## config.mk

```make
export PLATFORM = ihp-sg13g2
export DESIGN_NAME = mem_datos_arbiter
export DESIGN_NICKNAME = d
export VERILOG_FILES = /design/src/rtl/mem_datos_arbiter.sv
export SDC_FILE = /design/constraint.sdc
export NUM_CORES = 1
export LEC_CHECK = 0
export CORE_MARGIN = 20
export CORE_UTILIZATION = 65
export CTS_BUF_LIST = sg13g2_buf_2 sg13g2_buf_4 sg13g2_buf_8
export DETAILED_ROUTE_END_ITERATION = 8
export DONT_BUFFER_PORTS = 1
export PLACE_DENSITY_LB_ADDON = 0.12
export SLEW_MARGIN = 20
export SYNTH_ARGS = -nofsm -noshare
export SYNTH_HDL_FRONTEND = slang
export SYNTH_SLANG_ARGS = --single-unit
export TNS_END_PERCENT = 50
```

## constraint.sdc

```tcl
create_clock -name clk -period 1.9 [get_ports clk]
set_clock_uncertainty 0.05 [all_clocks]
set_input_delay 0.38 -clock clk [delete_from_list [all_inputs] [get_ports clk]]
set_output_delay 0.38 -clock clk [all_outputs]
set_load 0.005 [all_outputs]
```

## src/rtl/mem_datos_arbiter.sv

```systemverilog
`default_nettype none
// ============================================================================
//  Module      : mem_datos_arbiter
//  Description : Two-port request/grant arbiter and access sequencer in front
//                of the 64-word data memory (Mem_datos). Port 0 (CPU
//                load/store) and port 1 (debug/loader) share the memory under
//                round-robin priority. Every access takes three cycles
//                (IDLE -> ACCESS -> RESP), and the memory's level-sensitive
//                EnW/EnR strobes are held for exactly the one ACCESS cycle.
//  Revision    : 1.0 - initial release
// ----------------------------------------------------------------------------
//  Ports
//    clk, reset           : clock (rising edge), synchronous active-high reset
//    reqN/weN/addrN/wdataN: port N request, held until gntN
//    gntN                 : port N grant pulse (high during the ACCESS cycle)
//    ackN                 : port N completion pulse (high during RESP)
//    rdataN               : port N read data, valid with ackN, held after
//    errN                 : port N address out of range, valid with ackN
//    mem_addr/mem_wdata   : memory Address / writeData
//    mem_enw/mem_enr      : memory EnW / EnR strobes
//    mem_rdata            : memory dataOutput
// ============================================================================
module mem_datos_arbiter #(
    parameter int DATA_W = 32,
    parameter int ADDR_W = 32,
    parameter int DEPTH  = 64
) (
    input  logic              clk,
    input  logic              reset,

    input  logic              req0,
    input  logic              we0,
    input  logic [ADDR_W-1:0] addr0,
    input  logic [DATA_W-1:0] wdata0,
    output logic              gnt0,
    output logic              ack0,
    output logic [DATA_W-1:0] rdata0,
    output logic              err0,

    input  logic              req1,
    input  logic              we1,
    input  logic [ADDR_W-1:0] addr1,
    input  logic [DATA_W-1:0] wdata1,
    output logic              gnt1,
    output logic              ack1,
    output logic [DATA_W-1:0] rdata1,
    output logic              err1,

    output logic [ADDR_W-1:0] mem_addr,
    output logic [DATA_W-1:0] mem_wdata,
    output logic              mem_enw,
    output logic              mem_enr,
    input  logic [DATA_W-1:0] mem_rdata
);

    typedef enum logic [1:0] {
        S_IDLE   = 2'd0,
        S_ACCESS = 2'd1,
        S_RESP   = 2'd2
    } state_t;

    localparam logic [ADDR_W-1:0] c_DEPTH = ADDR_W'(DEPTH);

    state_t r_state;
    logic   r_prio;      // port that wins when both request (not granted last)
    logic   r_id;        // port owning the current transaction
    logic   r_we;        // latched direction of the current transaction
    logic   r_in_range;  // latched address check of the current transaction

    logic              w_win;
    logic              w_any;
    logic              w_win_we;
    logic [ADDR_W-1:0] w_win_addr;
    logic [DATA_W-1:0] w_win_wdata;
    logic              w_win_in_range;

    // Winner selection: a lone requester wins outright; on contention the
    // pointer decides.
    always_comb begin
        w_any          = req0 | req1;
        w_win          = (req0 & req1) ? r_prio : req1;
        w_win_we       = w_win ? we1    : we0;
        w_win_addr     = w_win ? addr1  : addr0;
        w_win_wdata    = w_win ? wdata1 : wdata0;
        // Full-width unsigned compare so high address bits are never ignored.
        w_win_in_range = (w_win_addr < c_DEPTH);
    end

    always_ff @(posedge clk) begin
        if (reset) begin
            r_state    <= S_IDLE;
            r_prio     <= 1'b0;
            r_id       <= 1'b0;
            r_we       <= 1'b0;
            r_in_range <= 1'b0;
            gnt0       <= 1'b0;
            gnt1       <= 1'b0;
            ack0       <= 1'b0;
            ack1       <= 1'b0;
            err0       <= 1'b0;
            err1       <= 1'b0;
            rdata0     <= '0;
            rdata1     <= '0;
            mem_addr   <= '0;
            mem_wdata  <= '0;
            mem_enw    <= 1'b0;
            mem_enr    <= 1'b0;
        end else begin
            case (r_state)
                S_IDLE: begin
                    if (w_any) begin
                        r_id       <= w_win;
                        r_we       <= w_win_we;
                        r_in_range <= w_win_in_range;
                        r_prio     <= ~w_win;
                        gnt0       <= ~w_win;
                        gnt1       <= w_win;
                        // Memory drive is loaded here so that it is purely
                        // registered for the single ACCESS cycle.
                        mem_addr   <= w_win_addr;
                        mem_wdata  <= w_win_wdata;
                        mem_enw    <= w_win_we & w_win_in_range;
                        mem_enr    <= ~w_win_we & w_win_in_range;
                        r_state    <= S_ACCESS;
                    end
                end

                S_ACCESS: begin
                    gnt0      <= 1'b0;
                    gnt1      <= 1'b0;
                    mem_addr  <= '0;
                    mem_wdata <= '0;
                    mem_enw   <= 1'b0;
                    mem_enr   <= 1'b0;
                    // Read data is only replaced by a read; a write ack leaves
                    // the previously returned word in place.
                    if (!r_id) begin
                        ack0 <= 1'b1;
                        err0 <= ~r_in_range;
                        if (!r_we) begin
                            rdata0 <= r_in_range ? mem_rdata : '0;
                        end
                    end else begin
                        ack1 <= 1'b1;
                        err1 <= ~r_in_range;
                        if (!r_we) begin
                            rdata1 <= r_in_range ? mem_rdata : '0;
                        end
                    end
                    r_state <= S_RESP;
                end

                S_RESP: begin
                    ack0    <= 1'b0;
                    ack1    <= 1'b0;
                    err0    <= 1'b0;
                    err1    <= 1'b0;
                    r_state <= S_IDLE;
                end

                default: begin
                    r_state <= S_IDLE;
                end
            endcase
        end
    end

endmodule
`default_nettype wire

```

==> results of run 1 <==
==> Yosys cell counts, types with 3 or more instances <==
library cell	n
a21oi_1	9
a21oi_2	60
a22oi_1	69
buf_1	6
buf_16	3
buf_2	8
buf_4	12
buf_8	26
dfrbpq_1	142
inv_1	56
mux2_1	65
nand2_1	71
nand2b_1	3
nand3_1	65
nor2_1	27
nor3_1	4
nor3_2	5
nor4_1	11
o21ai_1	4
==> kinds of logic (layout without fill, tap and decap cells) <==
| group | after synthesis | after routing | share of synthesized area, % |
|---|---|---|---|
| AOI/OAI and AO/OA | 144 | 144 | 13.6 |
| buffers and inverters | 113 | 185 | 10.5 |
| and+or+nand+nor | 199 | 199 | 13.3 |
| other | 1 | 142 | 0.0559 |
| DFF | 142 | 142 | 53.5 |
| muxes | 65 | 65 | 9.08 |
==> through the flow <==
stage / hold WS (ps) / power [mW]
final: 90.7 / 7.54
after global routing: 86.3 / 7.77
after floorplan: 220 / 4.67
after global placement: 259 / 4.68
after CTS: 102 / 7.57
after detailed placement: 263 / 4.70
==> routing by layer <==
metal	share of wire (%)	up-vias	wire length, um
Metal1	-	2699	-
Metal2	55	2484	16100
Metal3	43	95	12500
Metal4	1.9	0	561
Metal5	0	-	0
==> area by class of cell <==
| type | count | area, um^2 | share of cell area (%) |
|---|---|---|---|
| clock inverters | 14 | 76.2 | 0.518 |
| inverters | 58 | 323 | 2.20 |
| flip-flops and latches | 142 | 6960 | 47.3 |
| multi-input cells | 408 | 4670 | 31.8 |
| repair buffers | 64 | 488 | 3.32 |
| tie cells | 142 | 1030 | 7.01 |
| clock buffers | 49 | 1160 | 7.86 |
==> critical path, stage by stage (launching register included) <==
cell and delay (ps):
dfrbpq_1 180, nand2b_2 100, and2_1 200, buf_1 250, buf_1 270, mux2_1 230
a22oi_1 100, nor2_1 50
==> flip-flops by register name, indices dropped and copies added, names as in the netlist, 2 cells and up <==
name and count:
rdata1 32, rdata0 32, mem_wdata 32, r_state 2
mem_addr 32
==> power groups by stage <==
stage               clock network [mW]  logic [mW]  registers, mW
floorplan                            0       0.394           4.28
global placement                     0       0.361           4.32
detailed placement                   0       0.376           4.32
CTS                               2.90       0.381           4.29
global route                      3.04       0.430           4.29
finish                            2.87       0.389           4.28
==> path summary, 6_finish.rpt <==
kind	end	slack (ps)
min reg2reg	rdata0[0]$_SDFFE_PP0P_	270
min	rdata0[27]$_SDFFE_PP0P_	90
max	mem_addr[4]$_SDFFE_PP0P_	340
max reg2reg	mem_addr[4]$_SDFFE_PP0P_	340
==> impl_metrics.csv, run 1 <==
group,metric,value,unit
run_status,status,"finished, violations left",
run_status,violations,"fanout limit",
min_path,hp-start,"reset",
sta,drv_fanout,1,
grt,grt.metal2_usage,30.3,%
finish,final_cell_mix,"142 x dfrbpq_1, 142 x tiehi, 71 x nand2_1, 70 x inv_1, 69 x a22oi_1",
grt,antenna_found_initial,0,
clock_tree,ctsResizeCount,0,
die,tap_cells,0,
worst_setup_path,rr_startpoint,"r_prio$_SDFFE_PP0P_",
route,routed-via-count,5278,
route,detail_route.vias_per_cell,6.02,
clock_tree,cts_tree,"built",
grt,grt_usage,11.6,%
sta,setup_ws,339,ps
route,wl,29100,um
logic_synthesis,syn_area_per_cell,19.6,um^2
finish,fin_cells,877,
grt,grtUsagemetal3,17.7,%
sta,rsz0062_at_grt,"no",
finish,fin_nets,1031,
grt,busiest_layer,"Metal2",
worst_setup_path,cp-start-kind,"flip-flop",
worst_setup_path,crit_required,2030,ps
clock_tree,clk_root_buffer_cell,"buf_8",
finish,area_growth,13.1,%
logic_synthesis,yosys_warnings,1,
worst_setup_path,worst-setup-path-type,"reg -> reg",
clock_tree,cts_buffers,49,
worst_setup_path,worstSetupEndpointType,"flip-flop",
worst_setup_path,cp_max_fo,8,
place,dp.final_hpwl,23400,um
logic_synthesis,synth_cells,664,
finish,drive_gt1_share,14.5,%
logic_synthesis,seq_area_frac_synth,53.5,%
sta,setup_tns,0,ps
clock_tree,path_clk_slew,30,ps
pwr,seq_power_share,56.8,%
finish,final_area,14700,um^2
sta,setup-violations-final,0,
finish,final_util,76.5,%
logic_synthesis,synth.ff_latch_count,142,
clock_tree,cts.htree.levels,5,
logic_synthesis,syn_area,13000,um^2
logic_synthesis,yosysTopAreaCellShare,53.5,%
worst_setup_path,crit_start,"r_prio$_SDFFE_PP0P_",
route,ant_nets,0,
place,io_buffers,0,
sta,max_freq,640,MHz
place,place_ws,217,ps
min_path,hold_path_depth,1,
die,die_height,181,um
grt,grt_pass1_wl,43100,um
place,place_area,13500,um^2
pwr,switching_share,16.7,%
pwr,peakVddDrop,5.12,mV
place,dp_cells,814,
worst_setup_path,reg2reg_depth,7,
clock_tree,cts.sinks,142,
logic_synthesis,yosys-top-cells-area,"dfrbpq_1 54%, mux2_1 9.1%, a21oi_2 6.7%, a22oi_1 5.8%, buf_8 4.7%",
finish,num_antenna_cells,0,
clock_tree,cts_hold_buf,0,
route,wire_per_inst,33.2,um
route,drcViolationCount,0,
logic_synthesis,synth.distinct_cells,32,
min_path,hold_path_class,"in -> reg",
pwr,power.net_switching,1.26,mW
pwr,intPower,6.28,mW
die,coreArea,19200,um^2
pwr,comb_power_share,5.2,%
clock_tree,clk_latency,300,ps
place,gp_congestion,0.608,
die,die_area,32900,um^2
worst_setup_path,arrival,1690,ps
sta,relSlewSlack,88.7,%
pwr,clockPowerShare,38.0,%
sta,fin_crit_sh,82.2,%
die,io_pins,302,
route,drt_iter0_markers,235,
grt,grt_pass1_vias,5520,
route,firstDrtPassIters,4,
sta,layout_min_cycle_time,1560,ps
clock_tree,postCtsSetupBuffers,0,
grt,grt_max_degree,88,
die,die_w,181,um
logic_synthesis,synth_top_area_cell,"dfrbpq_1",
sta,worstMarginPinSlew,283,ps
pwr,leakagePower,377,nW
sta,hold_violations,0,
die,start_util,67.7,%
flow_run,maxCapViolCount,0,
finish,fillers,767,
logic_synthesis,synth-main-ff-cell,"dfrbpq_1",
clock_tree,clockBufferDepth,3,
pwr,powerDensity,513,nW/um^2
grt,use_metal4,0.0678,%
grt,grt-ovfl-total,0,
die,rows,36,
sta,drv_slew,0,
Note: power is estimated with default switching activity, not from simulation.
==> run 2: changes to the inputs <==
--- a/config.mk
+++ b/config.mk
@@ -6,7 +6,7 @@
 export NUM_CORES = 1
 export LEC_CHECK = 0
 export CORE_MARGIN = 20
-export CORE_UTILIZATION = 65
+export CORE_UTILIZATION = 57
 export CTS_BUF_LIST = sg13g2_buf_2 sg13g2_buf_4 sg13g2_buf_8
 export DETAILED_ROUTE_END_ITERATION = 8
 export DONT_BUFFER_PORTS = 1
==> constraint.sdc (replaced) <==
create_clock -name clk -period 1.3 [get_ports clk]
set_clock_uncertainty 0.05 [all_clocks]
set_input_delay 0.26 -clock clk [delete_from_list [all_inputs] [get_ports clk]]
set_output_delay 0.26 -clock clk [all_outputs]
set_load 0.005 [all_outputs]
==> run 2 against run 1 <==
  * Cell count grew 2.4%
  * Highest routed layer unchanged
  * Sequential power is 46% higher
  * Critical endpoint is now mem_addr[31]$_SDFFE_PP0P_
  * Via count rose by 1.4%
  * Fmax up 24%
  * Critical path type unchanged
  * Sequential share of layout area shrank 1.3 points
  * Sequential cell count unchanged
  * Count of clock-buffer cells in the layout did not move
  * Largest power group unchanged
  * Core utilization down 8.5 points
  * The run ends with hold timing, fanout limit unresolved
  * Power rose by 47%
  * Worst setup slack lost 300 ps
  * Die area grew 11%
  * Largest cell class unchanged
==> impl_metrics.csv, run 2 (synthesis gave the netlist of run 1 again) <==
group,metric,value,unit
run_status,status,"finished, violations left",
run_status,violations,"hold timing, fanout limit",
sta,drv_fanout,1,
grt,busiest_layer,"Metal2",
clock_tree,clk_latency,300,ps
finish,final_area,15100,um^2
sta,drv_slew,0,
pwr,power.total,11.1,mW
worst_setup_path,worst-setup-path-type,"reg -> reg",
grt,use_metal4,0,%
sta,fin_crit_sh,96.7,%
route,routed-via-count,5354,
grt,grt_max_degree,88,
sta,setup_tns,0,ps
finish,num_antenna_cells,0,
grt,grt.metal2_usage,26.9,%
grt,grt_pass1_vias,5359,
die,die_area,36500,um^2
worst_setup_path,worstSetupEndpointType,"flip-flop",
route,wl,29400,um
worst_setup_path,arrival,1390,ps
finish,area_growth,16.4,%
clock_tree,clockBufferDepth,3,
clock_tree,cts.sinks,142,
die,coreArea,22200,um^2
pwr,leakagePower,538,nW
clock_tree,cts_buffers,49,
grt,grt-ovfl-total,0,
sta,rsz0062_at_grt,"yes",
sta,setup_ws,43.1,ps
route,ant_nets,0,
clock_tree,path_clk_slew,30,ps
pwr,powerDensity,734,nW/um^2
place,io_buffers,0,
route,firstDrtPassIters,4,
min_path,hold_path_class,"in -> reg",
finish,fin_nets,1052,
grt,grt_pass1_wl,41900,um
finish,drive_gt1_share,16.6,%
finish,final_util,68.1,%
route,drcViolationCount,0,
place,dp.final_hpwl,23800,um
sta,worstMarginPinSlew,265,ps
worst_setup_path,cp-start-kind,"flip-flop",
sta,layout_min_cycle_time,1260,ps
clock_tree,clk_root_buffer_cell,"buf_8",
place,dp_cells,824,
flow_run,maxCapViolCount,0,
route,drt_iter0_markers,263,
place,gp_congestion,0.624,
die,die_height,191,um
die,die_w,191,um
route,wire_per_inst,32.7,um
pwr,peakVddDrop,8.66,mV
sta,relSlewSlack,89.4,%
sta,setup-violations-final,0,
die,tap_cells,0,
finish,final_common_cell,"tiehi",
clock_tree,cts.htree.levels,5,
route,detail_route.vias_per_cell,5.96,
grt,grt_usage,10.4,%
sta,hold_violations,20,
die,rows,39,
finish,fin_cells,898,
place,place_ws,-7.49,ps
worst_setup_path,cp_max_fo,8,
worst_setup_path,crit_required,1440,ps
grt,antenna_found_initial,0,
finish,final_cell_mix,"142 x tiehi, 141 x dfrbpq_1, 71 x nand2_1, 70 x inv_1, 69 x a22oi_1",
sta,max_freq,796,MHz
sta,holdWs,-28.7,ps
clock_tree,cts_tree,"built",
die,start_util,58.5,%
die,io_pins,302,
grt,grtUsagemetal3,16.0,%
place,place_area,13800,um^2
[run 2: changes by cell type in the layout (fill, tap and decap cells not counted), sizes merged]
cell,previous run,this run
dlygate4sd3,0,2
buf,113,132
[run 2: cell type report]
cell class                      instances  area [um^2]
Multi-Input combinational cell        408         4680
Fill cell                            1033         7090
Tie cell                              142         1030
Clock buffer                           49         1160
Clock inverter                         14         76.2
Timing Repair Buffer                   85          905
Inverter                               58          323
Sequential cell                       142         6960
[run 2: worst paths after layout]
check                                        startpoint                        end  slack [ps]  depth (start not counted)
worst max register to register      r_prio$_SDFFE_PP0P_  mem_addr[31]$_SDFFE_PP0P_          40                          7
worst max-delay path                r_prio$_SDFFE_PP0P_  mem_addr[31]$_SDFFE_PP0P_          40                          7
worst min-delay path                              reset    rdata1[23]$_SDFFE_PP0P_         -30                          1
worst min register to register  rdata1[31]$_SDFFE_PP0P_    rdata1[31]$_SDFFE_PP0P_         270                          2
[run 2: timing repair]
action,CTS,global route
setup buffers,0,9
endpoints found under the setup margin,0,40
hold endpoints to repair,2,6
resized for setup,0,9
[run 2: layer usage]
metal | routed length [um] | up-vias | part of all wire [%]
Metal1 | - | 2751 | -
Metal2 | 16200 | 2505 | 55
Metal3 | 12800 | 98 | 44
Metal4 | 374 | 0 | 1.3
Metal5 | 0 | - | 0
[run 2: worst max-delay path: stages, from the launching register on]
cell,delay (ps)
dfrbpq_2,180
nand2b_2,90
and2_2,120
buf_2,130
buf_1,230
mux2_1,210
a22oi_1,90
inv_1,40
[run 2: power breakdown]
group	total, mW	switching (mW)	internal, mW
clock	4.20	1.41	2.79
sequential	6.27	0.114	6.15
combinational	0.644	0.337	0.307
==> run 3: changes to the inputs <==
--- a/config.mk
+++ b/config.mk
@@ -11,6 +11,7 @@
 export DETAILED_ROUTE_END_ITERATION = 8
 export DONT_BUFFER_PORTS = 1
 export PLACE_DENSITY_LB_ADDON = 0.12
+export SETUP_SLACK_MARGIN = 0.3
 export SLEW_MARGIN = 20
 export SYNTH_ARGS = -nofsm -noshare
 export SYNTH_HDL_FRONTEND = slang
==> run 3 against run 2 <==
  * The flow still finishes with violations (hold timing, fanout limit)
  * Fmax increased by 3.7%
  * Global-route usage increased by 0.59 points
  * Cell count increased by 2.7%
  * Worst setup slack improved by 45 ps
  * First-iteration DRC count increased by 34%
  * Critical path depth increased by 3
  * Hold slack improved by 19 ps
  * Register-to-register slack improved by 40 ps
  * Sequential share of layout area decreased by 2.4 points
  * Core utilization increased by 3.7 points
  * Largest power group unchanged
==> impl_metrics.csv, run 3 (synthesis gave the netlist of run 1 again) <==
group,metric,value,unit
run_status,status,"finished, violations left",
run_status,violations,"hold timing, fanout limit",
finish,fin_nets,1076,
min_path,hold_path_class,"in -> reg",
route,wire_per_inst,33.3,um
clock_tree,cts.htree.levels,5,
min_path,hold_path_depth,1,
worst_setup_path,crit_path_frequent_cell,"buf_16",
sta,drv_slew,0,
die,start_util,58.5,%
grt,grt_usage,11.0,%
grt,grt-ovfl-total,0,
sta,drv_fanout,1,
clock_tree,path_clk_slew,30,ps
worst_setup_path,worst-path-buf-inv,5,
worst_setup_path,worst_path_max_delay_cell,"dfrbpq_1",
die,die_area,36500,um^2
clock_tree,cts_buffers,49,
finish,area_growth,22.8,%
route,firstDrtPassIters,5,
worst_setup_path,cp-start-kind,"flip-flop",
worst_setup_path,slowest_delay,180,ps
place,gp_congestion,0.626,
flow_run,maxCapViolCount,0,
die,die_height,191,um
finish,multi_input_area,4720,um^2
finish,drive_gt1_share,21.0,%
pwr,peakVddDrop,24.7,mV
die,tap_cells,0,
finish,fillers,963,
finish,regArea,6960,um^2
pwr,leakagePower,514,nW
grt,antenna_found_initial,0,
min_path,hold_end,"mem_wdata[5]$_SDFFE_PP0P_",
route,drcViolationCount,0,
worst_setup_path,arrival,1330,ps
worst_setup_path,crit_required,1420,ps
worst_setup_path,worstSetupEndpointType,"flip-flop",
clock_tree,clk_root_buffer_cell,"buf_8",
clock_tree,clk_latency,300,ps
worst_setup_path,r2r_slack,90,ps
pwr,powerDensity,708,nW/um^2
worst_setup_path,cp_top_family,"buffers and inverters",
route,detail_route.vias_per_cell,6.02,
die,io_pins,302,
worst_setup_path,reg2reg_depth,10,
sta,fin_crit_sh,93.2,%
grt,grt_pass1_wl,44600,um
grt,grt_max_degree,88,
clock_tree,cts.sinks,142,
die,coreArea,22200,um^2
sta,layout_min_cycle_time,1210,ps
route,ant_nets,0,
finish,num_antenna_cells,0,
sta,max_freq,825,MHz
worst_setup_path,rr_endpoint,"mem_addr[5]$_SDFFE_PP0P_",
sta,worstMarginPinSlew,243,ps
route,routed-via-count,5552,
finish,fin_cells,922,
sta,relSlewSlack,90.3,%
finish,final_cell_mix,"142 x tiehi, 140 x dfrbpq_1, 74 x buf_8, 70 x inv_1, 69 x a22oi_1",
sta,setup_tns,0,ps
worst_setup_path,worst-setup-path-type,"reg -> reg",
finish,final_common_cell,"tiehi",
route,wl,30700,um
place,dp_cells,822,
worst_setup_path,rr_startpoint,"r_prio$_SDFFE_PP0P_",
pwr,power.total,11.3,mW
sta,hold_violations,3,
place,dp.final_hpwl,23900,um
worst_setup_path,cp_max_fo,8,
min_path,hp-start,"reset",
clock_tree,clockBufferDepth,3,
place,io_buffers,0,
sta,rsz0062_at_grt,"yes",
clock_tree,cts_tree,"built",
sta,setup-violations-final,0,
sta,holdWs,-9.45,ps
die,rows,39,
finish,final_util,71.8,%
worst_setup_path,path_cells,"nand2b_2 -> and2_2 -> buf_8 -> buf_16 -> buf_16 -> buf_16 -> buf_16 -> mux2_1 -> a22oi_1 -> nor2_1",
route,drt_iter0_markers,352,
die,die_w,191,um
grt,grt_pass1_vias,5687,
run 3: changes by cell type in the layout (fill, tap and decap cells not counted), sizes merged:
cell / delta
dlygate4sd3: -2
buf: +26
run 3: final cells by class:
type,count,share of cell area [%]
inverters,58,2.07
flip-flops and latches,142,43.6
multi-input cells,408,29.6
tie cells,142,6.46
clock buffers,49,7.25
clock inverters,14,0.478
repair buffers,109,10.6
run 3: per-stage QoR:
step | worst slack (ps) | instance area, um^2
detailed placement | -125 | 13800
finish | 87.8 | 16000
floorplan | 259 | 14100
global route | 31.1 | 16000
CTS | 88.0 | 15500
global placement | -77.3 | 13800
run 3: repair_timing:
item                                    4_1_cts  5_1_grt
gates resized for setup                      49       42
endpoints found under the setup margin      133      134
hold buffers                                  0        0
endpoints found under the hold margin         0        0
setup buffers                                21       16
pin swaps                                    16       21
run 3: power breakdown:
group	total, mW	internal [mW]	switching, mW
Clock	4.21	2.79	1.42
Combinational	0.818	0.444	0.374
Sequential	6.27	6.15	0.114
Total	11.3	9.38	1.91
run 3: worst max-delay path by stage:
| stage | from | to | slack, ps | cells after the start |
|---|---|---|---|---|
| 2_1_floorplan | req0 | mem_addr[10]$_SDFFE_PP0P_ | 260 | 8 |
| 3_3_place_gp | req0 | mem_enw$_SDFFE_PP0P_ | -80 | 7 |
| 3_5_place_dp | req0 | mem_enw$_SDFFE_PP0P_ | -120 | 7 |
| 4_1_cts | r_prio$_SDFFE_PP0P_ | mem_addr[5]$_SDFFE_PP0P_ | 90 | 10 |
| 5_1_grt | r_prio$_SDFFE_PP0P_ | mem_addr[1]$_SDFFE_PP0P_ | 30 | 10 |
| 6_report | r_prio$_SDFFE_PP0P_ | mem_addr[5]$_SDFFE_PP0P_ | 90 | 10 |
run 3: routing by layer:
| layer | wire, um | vias up | GRT usage [%] |
|---|---|---|---|
| Metal5 | 1 | - | 0 |
| Metal3 | 13000 | 138 | 16.6 |
| Metal2 | 16800 | 2611 | 28.6 |
| Metal4 | 876 | 2 | 0.210 |
| Metal1 | - | 2801 | - |
